### config.mk
export PLATFORM = asap7
export DESIGN_NAME = conv_channel_injector_flat
export DESIGN_NICKNAME = d
export VERILOG_FILES = /design/src/rtl/conv_channel_injector_pkg.sv /design/src/rtl/conv_channel_injector_if.sv /design/src/rtl/conv_channel_injector_lfsr.sv /design/src/rtl/conv_channel_injector.sv /design/src/flat_wrapper.sv
export SDC_FILE = /design/constraint.sdc
export NUM_CORES = 1
export LEC_CHECK = 0
export BUFFER_PORTS_ARGS = -buffer_cell BUFx2_ASAP7_75t_R
export CORE_MARGIN = 1.2
export CORE_UTILIZATION = 25
export CORNER = TC
export CTS_BUF_LIST = BUFx16f_ASAP7_75t_R
export DETAILED_ROUTE_END_ITERATION = 6
export PLACE_DENSITY = 0.53
export REMOVE_ABC_BUFFERS = 1
export SYNTH_ARGS = -nofsm -noshare
export SYNTH_HDL_FRONTEND = slang
export SYNTH_SLANG_ARGS = --single-unit
export TNS_END_PERCENT = 30
### constraint.sdc
# times in ps, capacitances in fF
create_clock -name clk -period 330 [get_ports clk]
set_input_delay 82.5 -clock clk [delete_from_list [all_inputs] [get_ports clk]]
set_output_delay 82.5 -clock clk [all_outputs]
set_load 1 [all_outputs]
### src/rtl/conv_channel_injector_pkg.sv
// Shared types, LFSR constants and helpers for the coded-symbol channel model.
// Imported by the LFSR sub-block and by the injector top.
package conv_chan_pkg;

    typedef enum logic [1:0] {
        CH_CLEAN    = 2'd0,
        CH_PERIODIC = 2'd1,
        CH_BURST    = 2'd2,
        CH_RANDOM   = 2'd3
    } chan_mode_t;

    typedef enum logic {
        B_IDLE  = 1'b0,
        B_BURST = 1'b1
    } burst_st_t;

    // Fibonacci taps 16,14,13,11 expressed as state bit positions 15,13,12,10
    localparam logic [15:0] LFSR_TAPS         = 16'hB400;
    localparam logic [15:0] LFSR_DEFAULT_SEED = 16'hACE1;

    function automatic logic [3:0] popcount(input logic [7:0] v);
        logic [3:0] c;
        c = '0;
        for (int i = 0; i < 8; i++) begin
            c = c + {3'b000, v[i]};
        end
        return c;
    endfunction

endpackage

### src/rtl/conv_channel_injector_if.sv
// Symbol stream between encoder, channel model and decoder.
// The injector is the slave: it consumes in_* and produces out_*.
interface conv_chan_if #(
    parameter int SYM_W = 2
);
    logic             in_valid;
    logic [SYM_W-1:0] in_sym;
    logic             out_valid;
    logic [SYM_W-1:0] out_sym;
    logic [SYM_W-1:0] out_err_mask;

    modport master (
        output in_valid,
        output in_sym,
        input  out_valid,
        input  out_sym,
        input  out_err_mask
    );

    modport slave (
        input  in_valid,
        input  in_sym,
        output out_valid,
        output out_sym,
        output out_err_mask
    );
endinterface

### src/rtl/conv_channel_injector_lfsr.sv
// 16-bit Fibonacci LFSR, left-shifting with feedback into bit 0.
// An all-zero seed would lock up, so it is replaced by the default seed.
module chan_lfsr16
    import conv_chan_pkg::*;
#(
    parameter logic [15:0] SEED = LFSR_DEFAULT_SEED
) (
    input  logic        clk,
    input  logic        rst,
    input  logic        i_en,
    output logic [15:0] o_state
);

    localparam logic [15:0] SEED_EFF = (SEED == 16'h0000) ? LFSR_DEFAULT_SEED : SEED;

    logic [15:0] r_state;
    logic        w_fb;

    assign w_fb    = ^(r_state & LFSR_TAPS);
    assign o_state = r_state;

    always_ff @(posedge clk) begin
        if (rst) begin
            r_state <= SEED_EFF;
        end else if (i_en) begin
            r_state <= {r_state[14:0], w_fb};
        end
    end

endmodule

### src/rtl/conv_channel_injector.sv
// Channel model between convolutional encoder and Viterbi decoder: forwards each
// symbol with one cycle of latency, XOR-injecting errors under a selectable mode.
module conv_channel_injector
    import conv_chan_pkg::*;
#(
    parameter int          SYM_W       = 2,
    parameter int          PERIOD_LOG2 = 3,
    parameter int          BURST_LEN   = 4,
    parameter int          WINDOW      = 256,
    parameter logic [15:0] LFSR_SEED   = 16'hACE1,
    parameter int          CNT_W       = 32
) (
    input  logic             clk,
    input  logic             rst,
    input  logic [1:0]       mode_i,
    input  logic [7:0]       thresh_i,
    conv_chan_if.slave       ch,
    output logic [CNT_W-1:0] inj_count_o,
    output logic [CNT_W-1:0] bad_bit_count_o,
    output logic [CNT_W-1:0] sym_count_o,
    output logic             window_done_o
);

    localparam int                BCNT_W       = PERIOD_LOG2 + 1;
    localparam logic [CNT_W-1:0]  WIN_C        = CNT_W'(WINDOW);
    localparam logic [BCNT_W-1:0] BURST_RELOAD = BCNT_W'(BURST_LEN - 1);

    // ------------------------------------------------------------------
    // State
    // ------------------------------------------------------------------
    logic             r_valid;
    logic [SYM_W-1:0] r_sym;
    logic [SYM_W-1:0] r_mask;
    logic [CNT_W-1:0] r_inj;
    logic [CNT_W-1:0] r_bad;
    logic [CNT_W-1:0] r_cnt;
    logic             r_done;

    burst_st_t         r_bst;
    burst_st_t         w_bst_next;
    logic [BCNT_W-1:0] r_bcnt;
    logic [BCNT_W-1:0] w_bcnt_next;

    // ------------------------------------------------------------------
    // Combinational decode
    // ------------------------------------------------------------------
    logic [15:0]      w_lfsr;
    chan_mode_t       w_mode;
    logic             w_in_win;
    logic             w_trigger;
    logic [SYM_W-1:0] w_cand;
    logic [SYM_W-1:0] w_cand_fix;
    logic             w_inject;
    logic [SYM_W-1:0] w_mask;
    logic [3:0]       w_pop;
    logic [CNT_W:0]   w_bad_sum;
    logic [CNT_W-1:0] w_bad_next;
    logic [CNT_W-1:0] w_inj_next;
    logic [CNT_W-1:0] w_cnt_next;
    logic             w_unused_lfsr;

    chan_lfsr16 #(
        .SEED (LFSR_SEED)
    ) u_lfsr (
        .clk     (clk),
        .rst     (rst),
        .i_en    (ch.in_valid),
        .o_state (w_lfsr)
    );

    assign w_mode     = chan_mode_t'(mode_i);
    assign w_in_win   = (r_cnt < WIN_C);
    assign w_trigger  = &r_cnt[PERIOD_LOG2-1:0];
    assign w_cand     = w_lfsr[SYM_W-1:0];
    // An injection must always flip something, so an all-zero candidate becomes LSB-only
    assign w_cand_fix = (w_cand == '0) ? SYM_W'(1) : w_cand;
    assign w_mask     = w_inject ? w_cand_fix : '0;
    assign w_unused_lfsr = &{1'b0, w_lfsr[7:0]};

    // Burst FSM and injection decision; non-burst modes hold the FSM in IDLE
    always_comb begin
        w_bst_next  = r_bst;
        w_bcnt_next = r_bcnt;
        w_inject    = 1'b0;
        if (ch.in_valid) begin
            w_bst_next  = B_IDLE;
            w_bcnt_next = '0;
            case (w_mode)
                CH_PERIODIC: begin
                    w_inject = w_in_win && w_trigger;
                end
                CH_RANDOM: begin
                    w_inject = w_in_win && (w_lfsr[15:8] < thresh_i);
                end
                CH_BURST: begin
                    if (!w_in_win) begin
                        w_inject = 1'b0;
                    end else if (r_bst == B_BURST) begin
                        w_inject    = 1'b1;
                        w_bcnt_next = r_bcnt - BCNT_W'(1);
                        w_bst_next  = (r_bcnt == BCNT_W'(1)) ? B_IDLE : B_BURST;
                    end else if (w_trigger) begin
                        w_inject    = 1'b1;
                        w_bcnt_next = BURST_RELOAD;
                        w_bst_next  = (BURST_RELOAD != '0) ? B_BURST : B_IDLE;
                    end
                end
                default: begin
                    w_inject = 1'b0;
                end
            endcase
        end
    end

    always_ff @(posedge clk) begin
        if (rst) begin
            r_bst  <= B_IDLE;
            r_bcnt <= '0;
        end else begin
            r_bst  <= w_bst_next;
            r_bcnt <= w_bcnt_next;
        end
    end

    // ------------------------------------------------------------------
    // Saturating statistics
    // ------------------------------------------------------------------
    assign w_pop      = popcount(8'(w_mask));
    assign w_bad_sum  = {1'b0, r_bad} + {{(CNT_W-3){1'b0}}, w_pop};
    assign w_bad_next = w_bad_sum[CNT_W] ? {CNT_W{1'b1}} : w_bad_sum[CNT_W-1:0];
    assign w_inj_next = (&r_inj) ? r_inj : r_inj + CNT_W'(1);
    assign w_cnt_next = (&r_cnt) ? r_cnt : r_cnt + CNT_W'(1);

    always_ff @(posedge clk) begin
        if (rst) begin
            r_valid <= 1'b0;
            r_sym   <= '0;
            r_mask  <= '0;
            r_inj   <= '0;
            r_bad   <= '0;
            r_cnt   <= '0;
            r_done  <= 1'b0;
        end else if (ch.in_valid) begin
            r_valid <= 1'b1;
            r_sym   <= ch.in_sym ^ w_mask;
            r_mask  <= w_mask;
            r_cnt   <= w_cnt_next;
            r_done  <= r_done | (w_cnt_next >= WIN_C);
            if (w_inject) begin
                r_inj <= w_inj_next;
                r_bad <= w_bad_next;
            end
        end else begin
            r_valid <= 1'b0;
        end
    end

    assign ch.out_valid     = r_valid;
    assign ch.out_sym       = r_sym;
    assign ch.out_err_mask  = r_mask;
    assign inj_count_o      = r_inj;
    assign bad_bit_count_o  = r_bad;
    assign sym_count_o      = r_cnt;
    assign window_done_o    = r_done;

endmodule
### src/flat_wrapper.sv
// flat-port wrapper written by rule: the top's interface ports become plain ports
module conv_channel_injector_flat import conv_chan_pkg::*;
#(
    parameter int          SYM_W       = 2,
    parameter int          PERIOD_LOG2 = 3,
    parameter int          BURST_LEN   = 4,
    parameter int          WINDOW      = 256,
    parameter logic [15:0] LFSR_SEED   = 16'hACE1,
    parameter int          CNT_W       = 32
)
  (clk, rst, mode_i, thresh_i, inj_count_o, bad_bit_count_o, sym_count_o, window_done_o, ch_in_valid, ch_in_sym, ch_out_valid, ch_out_sym, ch_out_err_mask);
  conv_chan_if #(.SYM_W(SYM_W)) ch_i ();
  input  logic clk;
  input  logic rst;
  input  logic [1:0] mode_i;
  input  logic [7:0] thresh_i;
  output logic [CNT_W-1:0] inj_count_o;
  output logic [CNT_W-1:0] bad_bit_count_o;
  output logic [CNT_W-1:0] sym_count_o;
  output logic window_done_o;
  input wire logic [$bits(ch_i.in_valid)-1:0] ch_in_valid;
  input wire logic [$bits(ch_i.in_sym)-1:0] ch_in_sym;
  output wire logic [$bits(ch_i.out_valid)-1:0] ch_out_valid;
  output wire logic [$bits(ch_i.out_sym)-1:0] ch_out_sym;
  output wire logic [$bits(ch_i.out_err_mask)-1:0] ch_out_err_mask;
  assign ch_i.in_valid = ch_in_valid;
  assign ch_i.in_sym = ch_in_sym;
  assign ch_out_valid = ch_i.out_valid;
  assign ch_out_sym = ch_i.out_sym;
  assign ch_out_err_mask = ch_i.out_err_mask;
  conv_channel_injector #(.SYM_W(SYM_W), .PERIOD_LOG2(PERIOD_LOG2), .BURST_LEN(BURST_LEN), .WINDOW(WINDOW), .LFSR_SEED(LFSR_SEED), .CNT_W(CNT_W)) u_core (.clk(clk), .rst(rst), .mode_i(mode_i), .thresh_i(thresh_i), .ch(ch_i), .inj_count_o(inj_count_o), .bad_bit_count_o(bad_bit_count_o), .sym_count_o(sym_count_o), .window_done_o(window_done_o));
endmodule
==> results of run 1 <==
[worst min path at each step]
stage                                        startpoint  slack (ps)                                  end  depth (start not counted)
floorplan           u_core.inj_count_o[31]$_SDFFE_PP0P_          54  u_core.inj_count_o[31]$_SDFFE_PP0P_                          1
global placement    u_core.inj_count_o[31]$_SDFFE_PP0P_          58  u_core.inj_count_o[31]$_SDFFE_PP0P_                          1
detailed placement  u_core.inj_count_o[31]$_SDFFE_PP0P_          58  u_core.inj_count_o[31]$_SDFFE_PP0P_                          1
CTS                                                 rst          48   u_core.sym_count_o[8]$_SDFFE_PP0P_                          2
global route                               ch_in_sym[0]          52    u_core.ch.out_sym[0]$_SDFFE_PP0P_                          3
finish                                              rst          51   u_core.sym_count_o[8]$_SDFFE_PP0P_                          2
[sequential cells by signal, indices dropped and copies added, names as in the netlist]
name and cells:
u_core.window_done_o 1, u_core.bad_bit_count_o 32, u_core.ch.out_err_mask 2, u_core.u_lfsr.o_state 16
u_core.r_bcnt 4, u_core.inj_count_o 32, u_core.ch.out_valid 1, u_core.ch.out_sym 2
u_core.r_bst 1, u_core.sym_count_o 32
[layout make-up]
type / count / area share
clock inverter: 12 / 0.00731
clock buffer: 20 / 0.0480
tap: 146 / 0.0319
inverter: 123 / 0.0404
sequential: 123 / 0.269
timing repair buffer: 294 / 0.189
multi-input combinational: 509 / 0.415
[stage by stage]
step	hold slack, ps	utilization	setup TNS, ps	std cells
2_1_floorplan	53.6	-	-5102	752
3_3_place_gp	57.9	0.313	-2052	1164
3_5_place_dp	58.1	0.313	-2078	1164
4_1_cts	48.4	0.337	-262	1210
5_1_grt	51.6	0.342	-566	1227
6_report	50.6	0.342	-135	1227
[synthesized netlist by cell type (10+ instances only)]
| cell | count |
|---|---|
| OR4x1 | 31 |
| NOR2x1 | 26 |
| OA211x2 | 38 |
| INVx1 | 123 |
| OR2x2 | 29 |
| AO21x1 | 33 |
| OA21x2 | 33 |
| AND2x2 | 32 |
| AOI21x1 | 14 |
| DFFHQNx1 | 123 |
| OR3x1 | 42 |
| AOI211x1 | 10 |
| OAI21x1 | 27 |
| AND3x1 | 37 |
| NAND2x1 | 39 |
| OR5x1 | 29 |
| AND4x1 | 20 |
| XNOR2x2 | 43 |
| BUFx2 | 41 |
[power breakdown]
part | switching (mW) | internal [mW]
clock | 0.237 | 0.428
combinational | 0.0433 | 0.0447
sequential | 0.00520 | 0.454
total | 0.285 | 0.927
[cell families after synthesis]
group                    count (synthesis)  share of synthesized area
AO/OA/AOI/OAI                          161                      0.185
AND/OR/NAND/NOR                        297                      0.285
buffers and inverters                  168                     0.0888
adder cells (fa/ha/maj)                  2                    0.00265
XOR/XNOR                                46                     0.0749
flip-flops                             123                      0.363
[worst register-to-register path: cells and delay by family (launching register included)]
kind | cells | stage delay [ps]
AND/OR/NAND/NOR | 7 | 277
flip-flops | 1 | 52
[per-layer routing]
layer	routed length, um	GRT usage	up-vias	part of all wire
M4	161	0.0208	61	0.063
M2	1120	0.143	4285	0.43
M5	61	0.0146	0	0.024
M3	1230	0.119	328	0.48
M1	-	-	3287	-
M7	0	0	-	0
M6	0	0	0	0
[timing repair]
item	CTS	global route
gates cloned	3	2
endpoints found under the hold margin	0	0
resized for setup	10	10
setup buffers	11	15
setup endpoints to repair	66	68
pin swaps	50	28
==> flow_summary.json, run 1 <==
{
  "status": "finished, violations left",
  "violations": "negative setup slack",
  "vias": 7961,
  "reg2reg_to": "u_core.bad_bit_count_o[30]$_SDFFE_PP0P_",
  "start_util": 0.253,
  "yosysSeqAreaShare": 0.363,
  "worstHoldPathType": "in -> reg",
  "avgRoutedWirePerCell_um": 2.09,
  "clk_path_buf_depth": 2,
  "postCtsHoldBufs": 0,
  "finalInstanceArea_sq_um": 134,
  "cp-startpoint": "u_core.bad_bit_count_o[11]$_SDFFE_PP0P_",
  "finalCritPeriodShare": 1.04,
  "critPathArrivalTime_ps": 390,
  "overflow": 0,
  "reg2reg_depth": 7,
  "synthTopCellsByArea": "DFFHQNx1 36%, XNOR2x2 7.0%, INVx1 5.4%, OA211x2 4.5%, OR3x1 3.7%",
  "seq_area_sq_um": 35.9,
  "cpMostUsedCell": "OR5x1",
  "rsz0062_at_grt": "true",
  "io_buffers": 116,
  "avgSynthCellArea_sq_um": 0.124,
  "clock.fmax_ghz": 2.91,
  "gp_congestion": 0.547,
  "yosysTopAreaCellShare": 0.363,
  "die_w_um": 22.3,
  "cts.root.buffer_cell": "BUFx16f",
  "path_cells": "OR5x1 -> OR5x1 -> OR3x1 -> OR2x2 -> OR5x1 -> NAND2x1 -> AND3x2",
  "place_ws_ps": -44.5,
  "clk_latency_ps": 62,
  "totalPowerFinal_mw": 1.21,
  "area_growth_pct": 35.1,
  "cp_slowest_cell": "OR5x1",
  "antenna_left": 0,
  "final_layout_size_suffix_gt1_frac": 0.485,
  "cts.sinks": 123,
  "worst_slack_ps": -13.8,
  "ios": 117,
  "drc_errors": 0,
  "worstSetupPathType": "reg -> reg",
  "power-per-cell-area_nw_per_um2": 9080,
  "coreArea_sq_um": 391,
  "cts_tree": "done",
  "drv_slew": 0,
  "rows": 73,
  "die_y_um": 22.3,
  "period_needed_ps": 344,
  "cpPeakStageDelay_ps": 59,
  "irDropWorstVdd_v": 0.00438,
  "async_flop_share": 0,
  "cts_max_level": 4,
  "ys_warn_count": 1,
  "critPathBufInv": 0,
  "clk_pin_slew_ps": 12,
  "crit_family": "simple AND/OR/NAND/NOR gates",
  "synth_ff_type": "DFFHQNx1",
  "netlist_area_sq_um": 98.9,
  "grt_pass1_wl_mm": 3.91,
  "reg2reg_from": "u_core.bad_bit_count_o[11]$_SDFFE_PP0P_",
  "drt_iter0_markers": 137,
  "critPathMaxFanout": 4,
  "crit_required_ps": 376,
  "skew_ps": 7.14,
  "dp_hpwl_mm": 1.89,
  "first_pass_iters": 4,
  "track_usage": 0.0613,
  "worst_pin_slew_ps": 76.0,
  "placed_cell_area_sq_um": 122,
  "yosysUniqueCellTypes": 33,
  "yosys_register_bits": 123,
  "drv_cap": 0,
  "mostFrequentLayoutCell": "BUFx3",
  "cts_buffers": 17,
  "wirelength_mm": 2.57,
  "nFillCells": 1929,
  "grt_max_degree": 51,
  "synthCells": 797,
  "endpoint_kind": "register",
  "final_cell_mix": "157 x BUFx3, 123 x INVx1, 123 x DFFHQNx1",
  "multiInputGateArea_sq_um": 55.4,
  "slew_headroom": 0.762,
  "crit_cells": 7,
  "vias_per_cell": 6.49,
  "p_leak_nw": 152,
  "grt_pass1_vias": 7519,
  "hold_viol": 0,
  "setup_viol": 28,
  "layout.nets": 1083,
  "diodes": 0,
  "dieArea_sq_um": 497,
  "start_kind": "register",
  "ff2ff_setup_slack_ps": -14,
  "cp-endpoint": "u_core.bad_bit_count_o[30]$_SDFFE_PP0P_",
  "synth.largest_area_cell": "DFFHQNx1"
}
Note: power is estimated with default switching activity, not from simulation.
==> inputs of run 2 (changes only) <==
- ABC_CLOCK_PERIOD_IN_PS: unset -> 330
- SKIP_CTS_REPAIR_TIMING: unset -> 1
==> run 2 against run 1 <==
  * The flow still finishes with violations (negative setup slack)
  * Wire length down 2.2%
  * Sequential cell count stayed put
  * Non-clock buffer count is 16 lower
  * Worst setup slack worse by 4.0 ps
  * Cell count is 1.4% lower
  * Combinational power is 2% lower
  * Cell area shrank 1.2%
  * Register-to-register slack worse by 4 ps
  * Critical path type unchanged
  * Largest power group unchanged
  * Highest routed layer unchanged
==> flow_summary.json, run 2 (synthesis results as in run 1) <==
{
  "worst_pin_slew_ps": 79.4,
  "slew_headroom": 0.752,
  "cts.sinks": 123,
  "drv_slew": 0,
  "power_frac_clock": 0.549,
  "drt_iter0_markers": 175,
  "irDropWorstVdd_v": 0.00437,
  "clk_path_buf_depth": 2,
  "pwr-share-comb": 0.071,
  "final_cell_mix": "144 x BUFx3, 123 x INVx1, 123 x DFFHQNx1",
  "worstHoldPathType": "in -> reg",
  "drc_errors": 0,
  "totalPowerFinal_mw": 1.21,
  "crit_required_ps": 376,
  "clk_pin_slew_ps": 12,
  "die_w_um": 22.3,
  "path_cells": "OR5x1 -> OR5x1 -> OR3x1 -> OR2x2 -> OR5x1 -> NAND2x1 -> AND3x2",
  "dp_hpwl_mm": 1.89,
  "rsz0062_at_grt": "true",
  "cpPeakStageDelay_ps": 62,
  "final_layout_size_suffix_gt1_frac": 0.477,
  "clk_latency_ps": 62,
  "endpoint_kind": "register",
  "first_pass_iters": 4,
  "overflow": 0,
  "antenna_left": 0,
  "cpMostUsedCell": "OR5x1",
  "dieArea_sq_um": 497,
  "rows": 73,
  "layout.nets": 1066,
  "status": "finished, violations left",
  "gp_congestion": 0.547,
  "ios": 117,
  "io_buffers": 116,
  "cts.root.buffer_cell": "BUFx16f",
  "violations": "negative setup slack",
  "worst_slack_ps": -17.8,
  "p_leak_nw": 148,
  "internal-power_mw": 0.926,
  "start_kind": "register",
  "track_usage": 0.0602,
  "critPathMaxFanout": 4,
  "area_growth_pct": 33.5,
  "period_needed_ps": 348,
  "critPathBufInv": 0,
  "min_delay_path_depth": 2,
  "placed_cell_area_sq_um": 122,
  "avgRoutedWirePerCell_um": 2.07,
  "diodes": 0,
  "hold_viol": 0,
  "setup_viol": 39,
  "reg2reg_depth": 7,
  "start_util": 0.253,
  "grt_pass1_wl_mm": 3.85,
  "coreArea_sq_um": 391,
  "die_y_um": 22.3,
  "worstSetupPathType": "reg -> reg",
  "pwr-share-seq": 0.379,
  "power_switching_mw": 0.284,
  "crit_family": "simple AND/OR/NAND/NOR gates",
  "setup_tns_ps": -258,
  "p_sw_frac": 0.235,
  "finalCritPeriodShare": 1.05,
  "cp_slowest_cell": "OR5x1",
  "finalInstanceArea_sq_um": 132,
  "cts_tree": "done",
  "cts_buffers": 17,
  "power-per-cell-area_nw_per_um2": 9170,
  "grt_max_degree": 51,
  "wirelength_mm": 2.51,
  "cts_max_level": 4,
  "grt_pass1_vias": 7466,
  "clock.fmax_ghz": 2.88,
  "crit_cells": 7,
  "vias_per_cell": 6.59,
  "critPathArrivalTime_ps": 394,
  "skew_ps": 6.97,
  "vias": 7973,
  "drv_cap": 0,
  "mostFrequentLayoutCell": "BUFx3"
}
-- run 2: final cells by class --
type                            count  area (sq um)
Timing Repair Buffer              278          23.7
Clock buffer                       20          6.42
Inverter                          123          5.39
Fill cell                        1911           259
Clock inverter                     12         0.977
Multi-Input combinational cell    508          55.4
Sequential cell                   123          35.9
Tap cell                          146          4.26
-- run 2: power groups by stage --
stage / Combinational, mW / Sequential (mW) / Clock (mW)
after floorplan: 0.0481 / 0.472 / 0
after global placement: 0.0849 / 0.470 / 0
after detailed placement: 0.0849 / 0.470 / 0
after CTS: 0.0851 / 0.459 / 0.673
after global routing: 0.0911 / 0.459 / 0.689
final: 0.0862 / 0.459 / 0.665
-- run 2: per-layer routing --
| layer | track usage | wire [um] | vias to the layer above | share of wire |
|---|---|---|---|---|
| M1 | - | - | 3250 | - |
| M7 | 0 | 0 | - | 0 |
| M5 | 0.0146 | 61 | 0 | 0.024 |
| M6 | 0 | 0 | 0 | 0 |
| M3 | 0.116 | 1190 | 319 | 0.47 |
| M2 | 0.141 | 1100 | 4343 | 0.44 |
| M4 | 0.0208 | 159 | 61 | 0.063 |
-- run 2: path summary, 6_finish.rpt --
path / start / slack [ps] / endpoint
worst max-delay path: u_core.bad_bit_count_o[12]$_SDFFE_PP0P_ / -18 / u_core.bad_bit_count_o[30]$_SDFFE_PP0P_
worst min-delay path: rst / 51 / u_core.sym_count_o[8]$_SDFFE_PP0P_
worst max register to register: u_core.bad_bit_count_o[12]$_SDFFE_PP0P_ / -18 / u_core.bad_bit_count_o[30]$_SDFFE_PP0P_
worst min register to register: u_core.inj_count_o[31]$_SDFFE_PP0P_ / 57 / u_core.inj_count_o[31]$_SDFFE_PP0P_
-- run 2: per-stage QoR --
| stage | hold slack, ps | std cells | util | setup slack (ps) |
|---|---|---|---|---|
| after global placement | 57.9 | 1164 | 0.313 | -43.5 |
| final | 50.5 | 1210 | 0.338 | -17.8 |
| after detailed placement | 58.1 | 1164 | 0.313 | -44.5 |
| after global routing | 51.5 | 1210 | 0.338 | -25.0 |
| after floorplan | 53.6 | 752 | - | -86.4 |
| after CTS | 48.4 | 1196 | 0.332 | -34.9 |
==> inputs of run 3 (changes only) <==
- ABC_CLOCK_PERIOD_IN_PS: 330 -> 280
- SYNTH_HIERARCHICAL: unset -> 1
- SYNTH_MINIMUM_KEEP_SIZE: unset -> 0
- clock period: 330 -> 280 ps (I/O delays scaled with it)
==> run 3 against run 2 <==
  * The run still ends with negative setup slack unresolved
  * Die area increased by 5.4%
  * Sequential power up 18%
  * Worst setup slack worse by 160 ps
  * Wire length up 11%
  * First-iteration DRC count is the same
  * Total power is 19% higher
  * Synthesized area up 6.0%
  * Non-clock buffer count rose by 84
  * Utilization rose by 1.6 points
  * Sequential share of layout area is 2.7 points lower
  * Critical path type unchanged
  * Largest power group unchanged
==> flow_summary.json, run 3 <==
{
  "gp_congestion": 0.533,
  "worst_slack_ps": -179,
  "pwr-share-seq": 0.374,
  "antenna_left": 0,
  "grt_pass1_vias": 8333,
  "cts_buffers": 17,
  "drt_iter0_markers": 175,
  "avgRoutedWirePerCell_um": 2.03,
  "clock.fmax_ghz": 2.18,
  "cts.sinks": 123,
  "rsz0062_at_grt": "true",
  "status": "finished, violations left",
  "drv_cap": 0,
  "ys_warn_count": 34,
  "power_switching_mw": 0.342,
  "power-per-cell-area_nw_per_um2": 9870,
  "ios": 117,
  "dp_hpwl_mm": 2.20,
  "synthCells": 871,
  "diodes": 0,
  "clk_latency_ps": 63,
  "final_layout_size_suffix_gt1_frac": 0.496,
  "nFillCells": 2052,
  "p_sw_frac": 0.237,
  "grt_pass1_wl_mm": 4.33,
  "first_pass_iters": 4,
  "track_usage": 0.0644,
  "worstHoldPathType": "in -> reg",
  "dp.cells": 1317,
  "io_buffers": 116,
  "start_kind": "register",
  "skew_ps": 8.25,
  "area_growth_pct": 39.6,
  "hold_slack_ps": 38.6,
  "pwr-share-comb": 0.085,
  "worstSetupPathType": "reg -> reg",
  "start_util": 0.254,
  "crit_required_ps": 334,
  "irDropWorstVdd_v": 0.00509,
  "overflow": 0,
  "vias_per_cell": 6.40,
  "slew_headroom": 0.696,
  "internal-power_mw": 1.10,
  "final_cell_mix": "232 x BUFx3, 150 x INVx1, 123 x DFFHQNx1",
  "netlist_area_sq_um": 105,
  "layout.nets": 1231,
  "mostFrequentLayoutCell": "BUFx3",
  "die_w_um": 22.9,
  "rows": 75,
  "finalNonFillerCells": 1378,
  "dieArea_sq_um": 523,
  "setup_viol": 103,
  "avgSynthCellArea_sq_um": 0.120,
  "hold_viol": 0,
  "clk_path_buf_depth": 2,
  "drv_slew": 0,
  "period_needed_ps": 459,
  "vias": 8825,
  "critPathArrivalTime_ps": 513,
  "critPathMaxFanout": 5,
  "grt_max_degree": 53,
  "wirelength_mm": 2.80,
  "p_leak_nw": 172,
  "finish.utilization": 0.354,
  "cts_max_level": 4,
  "drc_errors": 0,
  "cts.root.buffer_cell": "BUFx16f",
  "finalCritPeriodShare": 1.64,
  "power_frac_clock": 0.541,
  "clk_pin_slew_ps": 12,
  "setup_tns_ps": -9179,
  "coreArea_sq_um": 413,
  "endpoint_kind": "register",
  "worst_pin_slew_ps": 97.3,
  "die_y_um": 22.9,
  "cts_tree": "done",
  "violations": "negative setup slack"
}
[run 3: layout make-up]
type,instances,area [sq um],share of cell area
Timing Repair Buffer,362,30.8,0.211
Tap cell,150,4.37,0.0299
Inverter,153,6.75,0.0461
Sequential cell,123,35.9,0.245
Clock inverter,12,1.18,0.00807
Clock buffer,20,6.42,0.0438
Multi-Input combinational cell,558,60.9,0.416
[run 3: layer usage]
| metal | wire (um) | GRT usage |
|---|---|---|
| M2 | 1180 | 0.147 |
| M3 | 1380 | 0.131 |
| M4 | 176 | 0.0208 |
| M5 | 56 | 0.0131 |
| M6 | 0 | 0 |
| M7 | 0 | 0 |
[run 3: worst paths after layout]
kind                                                  end  cells after the start  slack [ps]                                   from
setup / recovery  u_core/bad_bit_count_o[23]$_SDFFE_PP0P_                     13        -179    u_core/sym_count_o[31]$_SDFFE_PP0P_
hold / removal          u_core/ch.out_sym[0]$_SDFFE_PP0P_                      3          39                           ch_in_sym[0]
setup reg to reg  u_core/bad_bit_count_o[23]$_SDFFE_PP0P_                     13        -179    u_core/sym_count_o[31]$_SDFFE_PP0P_
hold reg to reg     u_core/u_lfsr/o_state[5]$_SDFFE_PP1P_                      2          64  u_core/u_lfsr/o_state[5]$_SDFFE_PP1P_
[run 3: critical path, cell delays in order (launching register included)]
cell and delay (ps):
DFFHQNx1 54, AND4x1 35, AND4x2 41, AND5x1 41
AO21x1 19, AO31x2 31, OA21x2 29, FAx1 22
INVx1 21, AND3x4 31, AND3x4 32, AND4x1 33
XNOR2x2 36, OA21x2 23
[run 3: metrics by stage]
stage / instance area [sq um] / worst slack, ps / power (mW)
finish: 146 / -179 / 1.44
CTS: 142 / -202 / 1.45
global placement: 134 / -201 / 0.672
detailed placement: 134 / -204 / 0.673
global route: 146 / -191 / 1.48
floorplan: 102 / -257 / 0.624
[run 3: power groups by stage]
stage | combinational (mW) | clock (mW) | sequential, mW
floorplan | 0.0678 | 0 | 0.557
global placement | 0.119 | 0 | 0.554
detailed placement | 0.119 | 0 | 0.554
CTS | 0.119 | 0.790 | 0.541
global route | 0.129 | 0.811 | 0.540
finish | 0.122 | 0.782 | 0.541
